File: src/rtl/bcd_pkg.sv
// Shared constants and types for the binary-to-BCD conversion path.
// Latency: n/a (declarations only).
// Backpressure: n/a.
package bcd_pkg;

  localparam int DIGIT_W    = 4;
  localparam int NUM_DIGITS = 4;
  localparam int MAX_BIN_W  = 13;
  localparam int SCR_W      = DIGIT_W * NUM_DIGITS;

  typedef logic [DIGIT_W-1:0] bcd_digit_t;

endpackage

File: src/rtl/bcd_add3.sv
// Double-dabble digit correction: adds 3 to a BCD digit of 5 or more.
// Latency: purely combinational.
// Backpressure: none.
module bcd_add3
  import bcd_pkg::*;
(
  input  bcd_digit_t din,
  output bcd_digit_t dout
);

  // A digit >= 5 would become >= 10 after the next shift, so pre-bias it by 3.
  always_comb begin
    dout = din;
    if (din >= bcd_digit_t'(5)) begin
      dout = din + bcd_digit_t'(3);
    end
  end

endmodule

File: src/rtl/bcd_converter.sv
// Two-stage pipelined binary-to-BCD converter (shift and add-3), four packed digits out.
// Latency: 2 clocks from sample to output, one conversion per clock.
// Backpressure: none; downstream must accept every result.
module bcd_converter
  import bcd_pkg::*;
#(
  parameter int BIN_W = 13
) (
  input  logic               clk,
  input  logic               rst_n,
  input  logic               in_valid,
  input  logic [BIN_W-1:0]   binary,
  output logic               out_valid,
  output logic [DIGIT_W-1:0] thousands,
  output logic [DIGIT_W-1:0] hundreds,
  output logic [DIGIT_W-1:0] tens,
  output logic [DIGIT_W-1:0] ones
);

  // Widths above 13 bits could exceed 9999 and would not fit four digits.
  if (BIN_W < 4 || BIN_W > MAX_BIN_W) begin : g_bad_width
    $error("bcd_converter: BIN_W must be within 4..13");
  end

  logic [BIN_W-1:0] bin_r;
  logic             valid_r;
  logic [SCR_W-1:0] result;

  // Stage 1: capture the operand and its valid flag together so they never skew.
  always_ff @(posedge clk) begin
    if (!rst_n) begin
      bin_r   <= '0;
      valid_r <= 1'b0;
    end else begin
      bin_r   <= binary;
      valid_r <= in_valid;
    end
  end

  // Unrolled double-dabble: one generate block per input bit, MSB first.
  for (genvar it = 0; it < BIN_W; it++) begin : g_iter
    logic [SCR_W-1:0] cur;
    logic [SCR_W-1:0] adj;
    logic [SCR_W-1:0] nxt;
    // The top scratch bit is always zero before a shift since 8191 fits in four digits.
    logic             unused_msb;

    if (it == 0) begin : g_first
      assign cur = '0;
    end else begin : g_chain
      assign cur = g_iter[it-1].nxt;
    end

    for (genvar d = 0; d < NUM_DIGITS; d++) begin : g_dig
      bcd_add3 u_add3 (
        .din  (cur[d*DIGIT_W +: DIGIT_W]),
        .dout (adj[d*DIGIT_W +: DIGIT_W])
      );
    end

    assign nxt        = {adj[SCR_W-2:0], bin_r[BIN_W-1-it]};
    assign unused_msb = adj[SCR_W-1];
  end

  assign result = g_iter[BIN_W-1].nxt;

  // Stage 2: digits follow every cycle regardless of valid; only out_valid tracks the qualifier.
  always_ff @(posedge clk) begin
    if (!rst_n) begin
      out_valid <= 1'b0;
      thousands <= '0;
      hundreds  <= '0;
      tens      <= '0;
      ones      <= '0;
    end else begin
      out_valid <= valid_r;
      thousands <= result[3*DIGIT_W +: DIGIT_W];
      hundreds  <= result[2*DIGIT_W +: DIGIT_W];
      tens      <= result[1*DIGIT_W +: DIGIT_W];
      ones      <= result[0*DIGIT_W +: DIGIT_W];
    end
  end

endmodule

File: config.mk
export PLATFORM = asap7
export DESIGN_NAME = bcd_converter
export DESIGN_NICKNAME = d
export VERILOG_FILES = /design/src/rtl/bcd_pkg.sv /design/src/rtl/bcd_add3.sv /design/src/rtl/bcd_converter.sv
export SDC_FILE = /design/constraint.sdc
export NUM_CORES = 1
export LEC_CHECK = 0
export BUFFER_PORTS_ARGS = -buffer_cell BUFx4_ASAP7_75t_R
export CORE_AREA = 2 2 8.5 15.1
export CORNER = BC
export CTS_BUF_LIST = BUFx4_ASAP7_75t_R BUFx8_ASAP7_75t_R
export DETAILED_ROUTE_END_ITERATION = 10
export DIE_AREA = 0 0 10.5 17.1
export PLACE_DENSITY = 0.89
export SETUP_SLACK_MARGIN = 5.0
export SLEW_MARGIN = 25
export SYNTH_ARGS = -nofsm -noshare
export SYNTH_HDL_FRONTEND = slang
export SYNTH_SLANG_ARGS = --single-unit
File: constraint.sdc
# times in ps, capacitances in fF
create_clock -name clk -period 510 [get_ports clk]
set_input_delay 76.5 -clock clk [delete_from_list [all_inputs] [get_ports clk]]
set_output_delay 76.5 -clock clk [all_outputs]
set_load 5 [all_outputs]
# Word-level counts from Yosys, hierarchy flattened
# Cells that the tools add are included.
# totals
regBits	31
inputBits	16
out_inout_bits	17
wordCells	133
# classes
add_sub_neg	42
magnitude_cmp	42
muxes	42
# op_table
cell	count
$ge 4x3->1 const B	38
$mux 4	33
$add 4x2->4 const B	30
$mux 3	9
$add 3x2->3 const B	8
$add 1x2->3 const B	4
$ge 1x3->1 const B	4

# Depth between registers and ports, before layout
# logic_depth
word_depth	24
depth_mapped	18
ltp_nobuf	14

# Hierarchy
# Synthesis repeated with hierarchy kept, for this count alone.
# hier_totals
hier_cells	773
area_unflattened_um2	80.307
# modules_own_cells
mod	n_inst	cells_per_inst	area_per_inst_um2	seq_area_each_um2
bcd_add3	52	13	1.283	0.000
bcd_converter	1	97	13.589	9.040

# Worst setup path after synthesis
# No wires, ideal clock.
# synth_path
path_type	register to register
from	reg bin_r[12]
to	reg ones[3]
setup_time_ps	15.1
arrival_time_ps	396.6
required_ps	494.9
path_slack_ps	98.3
stages_incl_launch_ff	18
n_path_buf	3
synth_period_minus_slack_ps	411.7
cell_sequence	DFFHQNx1 BUFx6f INVx6 BUFx12f AND3x4 AOI211x1 AO22x2 AO32x2 AO21x1 BUFx6f OA211x2 NOR3x2 AND2x4 AO21x2 AOI211x1 XNOR2x2 AND3x1 OA21x2
# synth_between
elab_chain_len	24
word_cells_on_any_way	36
# synth_lines
item	line_no	text
start, declared	bcd_converter.sv:25	logic [BIN_W-1:0] bin_r;
start signal, assigned	bcd_converter.sv:35	bin_r <= binary;
$ge 1x3->1 / $add 1x2->3 (equally long branches)	bcd_add3.sv:14, bcd_add3.sv:15	
$mux 4 (*)	bcd_add3.sv:14	if (din >= bcd_digit_t'(5)) begin
$add 4x2->4 / $ge 4x3->1 (equally long branches)	bcd_add3.sv:15, bcd_add3.sv:14	
$mux 4 (*)	bcd_add3.sv:14	
$add 4x2->4 / $ge 4x3->1 (equally long branches)	bcd_add3.sv:15, bcd_add3.sv:14	
$mux 4 (*)	bcd_add3.sv:14	
$ge 4x3->1 / $add 4x2->4 (equally long branches)	bcd_add3.sv:14, bcd_add3.sv:15	
$mux 4 (*)	bcd_add3.sv:14	
[... 8 more ...]	--	
$add 4x2->4 / $ge 4x3->1 (equally long branches)	bcd_add3.sv:15, bcd_add3.sv:14	
$mux 4 (*)	bcd_add3.sv:14	
$ge 4x3->1 / $add 4x2->4 (equally long branches)	bcd_add3.sv:14, bcd_add3.sv:15	
$mux 4 (*)	bcd_add3.sv:14	
$add 4x2->4 / $ge 4x3->1 (equally long branches)	bcd_add3.sv:15, bcd_add3.sv:14	
$mux 4 (*)	bcd_add3.sv:14	
$add 4x2->4 / $ge 4x3->1 (equally long branches)	bcd_add3.sv:15, bcd_add3.sv:14	
$mux 4 (*)	bcd_add3.sv:14	
end signal, assigned	bcd_converter.sv:80	ones <= result[0*DIGIT_W +: DIGIT_W];
end, declared	bcd_converter.sv:17	output logic [DIGIT_W-1:0] ones
# Mark *: on every way between the ends. The rest lies on a longest branch, timed or not.
# A chain may end at the register's enable or synchronous reset.

# Worst setup path after layout
# layout_path
from	reg bin_r[12]
to	reg tens[1]
# layout_between
elab_chain_len	24
word_cells_on_any_way	63
# layout_lines
item	line_no	text
$ge 1x3->1 / $add 1x2->3 (equally long branches)	bcd_add3.sv:14, bcd_add3.sv:15	
$mux 4 (*)	bcd_add3.sv:14	
$add 4x2->4 / $ge 4x3->1 (equally long branches)	bcd_add3.sv:15, bcd_add3.sv:14	
$mux 4 (*)	bcd_add3.sv:14	
$add 4x2->4 / $ge 4x3->1 (equally long branches)	bcd_add3.sv:15, bcd_add3.sv:14	
$mux 4	bcd_add3.sv:14	
$ge 4x3->1 / $add 4x2->4 (equally long branches)	bcd_add3.sv:14, bcd_add3.sv:15	
$mux 4	bcd_add3.sv:14	
[... 8 more ...]	--	
$add 4x2->4 / $ge 4x3->1 (equally long branches)	bcd_add3.sv:15, bcd_add3.sv:14	
$mux 4	bcd_add3.sv:14	
$ge 4x3->1 / $add 4x2->4 (equally long branches)	bcd_add3.sv:14, bcd_add3.sv:15	
$mux 4	bcd_add3.sv:14	
$add 4x2->4 / $ge 4x3->1 (equally long branches)	bcd_add3.sv:15, bcd_add3.sv:14	
$mux 4	bcd_add3.sv:14	
$add 4x2->4 / $ge 4x3->1 (equally long branches)	bcd_add3.sv:15, bcd_add3.sv:14	
$mux 4 (*)	bcd_add3.sv:14	
end signal, assigned	bcd_converter.sv:79	tens <= result[1*DIGIT_W +: DIGIT_W];
end, declared	bcd_converter.sv:16	output logic [DIGIT_W-1:0] tens,
# Marks and branches as above.

==> run metrics <==
post-place setup slack 45.6 ps; Largest stage delay, worst path 75 ps; Total Wirelength 1000 um; Tot GR Track Use 0.0679; Layout area overhead 9.59%; clock buffer depth 2; row cnt 47; first-pass GRT wire length 1640 um; hpwl dp 850 um; synthesized area 48.8 sq um; net count after synthesis 434; Layout Skew 2.86 ps; final setup fails 0; DR vias/cell 7.08; Hold Path Depth 1; Post-CTS Hold Buffers 0; placed insts 523; CP bufs+invs 1; WL M4 51 um; largest family of logic cells by synthesized area compound AO/OA/AOI/OAI gates; CP startpoint bin_r[12]; Yosys Warn Count 1; status finished clean; TritonRoute pass-1 iters 4; Placer Congestion 0.559; vias in the first global route 3638; startpoint types flip-flop; Initial Util 0.599; wl on M2 281 um; die extent in y 17.1 um; clock-pin slew on the worst setup and hold paths 17 ps; maxcap violations 0; instance count on the critical path 14; Final #Nets 452; chip width 10.5 um; footprint of the multi-input gates 35.3 sq um; Routed Antenna Nets 0; largest net degree at the start of global routing 34; post-route minimum period 468 ps; RSZ-0062 raised after global routing false; # port buffers 32; Final period util 0.918; reg-to-reg endpoint tens[1]; Synth Flop Type DFFHQNx1; Initial DRC Count 72; worst-path cell chain INVx6 -> AND4x1 -> NOR2x1 -> AO33x2 -> AO32x1 -> OA211x2 -> OA211x2 -> OR4x1 -> AND2x2 -> OR3x1 -> OA21x2 -> OR2x2 -> OA211x2 -> OA21x2; TNS Setup 0 ps; Worst Slack Setup Final 41.7 ps; Top delay family on crit path compound AO/OA/AOI/OAI gates; Slew @ Worst Pin 95.0 ps; CP endpoint tens[1]; DRC 0; mean area per synthesized cell 0.117 sq um; CP Capture Type flip-flop; final hold violation count 0; setup slack, reg-to-reg 42 ps; Seq cells post-synth 31; Skew-Pair Late Insertion Delay 42 ps; root buffer cell BUFx4; Max FO, Critical Path 14; commonest non-fill, non-tap cells in the layout AND2x2, BUFx4, INVx1; async set-reset flop share out of synthesis 0; antenna cells 0; slew margin rel. 0.703; H-tree depth 2; CP Data Arrival Time 510 ps; most common cell after layout, fill and taps aside AND2x2; # fillers 430; worst min-delay path class flip-flop to flip-flop; Post-Layout Cell Count 531; Num CTS Buffers 5; total core area 81.5 sq um; xor and xnor area share after synthesis 0.0230; count of different cell masters after synthesis 51; Worst R2R Path Depth 14; post-synthesis simple-gate area fraction 0.332; slowest CP cell DFFHQNx1; FF+latch area 9.04 sq um; Top Metal Used M5; Most Frequent Cell on Critical Path OA211x2; fin util 0.656; # resized after CTS 0; CTS tree done; DR WL M3 644 um; leakage 34.6 nW; power density over cell area 9970 nW/um^2; Post-Syn Instances 418; Crit path required time 552 ps; Via Count 3760; Seq/Total Area, Yosys 0.185; WL/cell 1.89 um; IO Pins 33; Critical Setup Path Class flip-flop to flip-flop; setup bufs post-CTS 0; fraction of layout cells with a size suffix above 1 0.407; grt ovf 0; VDD IR max 2.05 mV; complex-gate fraction of the synthesized area 0.354; Adder-Cell Fraction of Synth Area 0.0134; Peak Freq 2140 MHz; FF-to-FF Start bin_r[12]; fin. max-slew vios 0; die area 180 sq um; clk sinks 31
cell usage after synthesis (6+ instances only):
cell      number  area, sq um
NAND2x1       27         2.36
OR3x1         18         1.57
INVx1         32         1.40
AOI21x1       20         2.33
OA211x2       15         1.75
AOI211x1       6         1.05
AO21x1        27         2.36
DFFHQNx1      31         9.04
BUFx3         11        0.962
NOR2x1        18         1.57
AND3x1        29         2.54
OR4x1          7        0.714
OAI21x1       13         1.52
BUFx2         12        0.875
OR2x2         10        0.875
OA21x2        16         1.63
AND2x2        46         4.02
AND4x1        10         1.02
how the worst min path moves through the flow:
stage	start	endpoint
after floorplan	bin_r[0]	ones[0]
after global placement	bin_r[0]	ones[0]
after detailed placement	bin_r[0]	ones[0]
after CTS	bin_r[0]	ones[0]
after global routing	valid_r	out_valid
final	bin_r[0]	ones[0]
worst register-to-register path, stage delays in order, from the launching register on:
cell and delay (ps):
DFFHQNx1 75, INVx6 24, AND4x1 39, NOR2x1 10, AO33x2 41, AO32x1 41, OA211x2 35, OA211x2 27
OR4x1 46, AND2x2 31, OR3x1 20, OA21x2 14, OR2x2 21, OA211x2 27, OA21x2 17
metal layers:
layer  vias up  global-route usage
M1        1523                   -
M2        2033              0.0994
M3         168               0.187
M4          36              0.0150
M5           0              0.0157
M6           0                   0
M7           -                   0
layout make-up:
cell class,instances,share of cell area
Clock buffer,5,0.00954
Clock inverter,3,0.00436
Inverter,38,0.0346
Multi-Input combinational cell,321,0.659
Sequential cell,31,0.169
Tap cell,94,0.0512
Timing Repair Buffer,39,0.0725
stage by stage:
stage          total power [W]  cell area (sq um)  hold WS [ps]
6_report              0.000534               53.5          33.6
5_1_grt               0.000550               53.5          34.5
4_1_cts               0.000533               53.5          33.7
3_5_place_dp          0.000471               52.8          33.5
3_3_place_gp          0.000465               52.8          33.0
2_1_floorplan         0.000427               48.8          32.7
state kept, by name, summed over array words and instances (netlist names):
signal     flops
ones           4
tens           4
hundreds       4
out_valid      1
bin_r         13
thousands      4
valid_r        1
cells by family after synthesis:
| group | count (synthesis) |
|---|---|
| AOI/OAI and AO/OA | 135 |
| xor gates and xnor gates | 7 |
| adders and majority gates | 5 |
| buffers and inverters | 66 |
| DFF | 31 |
| and+or+nand+nor | 174 |
where the power goes:
part | leakage, nW | switching [W] | internal, W
Clock | 0.544 | 0.0000378 | 0.0000267
Sequential | 4.98 | 0.00000948 | 0.000118
Combinational | 29.1 | 0.000186 | 0.000155
Total | 34.6 | 0.000233 | 0.000300
No activity file was read; power rests on OpenSTA's default activity.
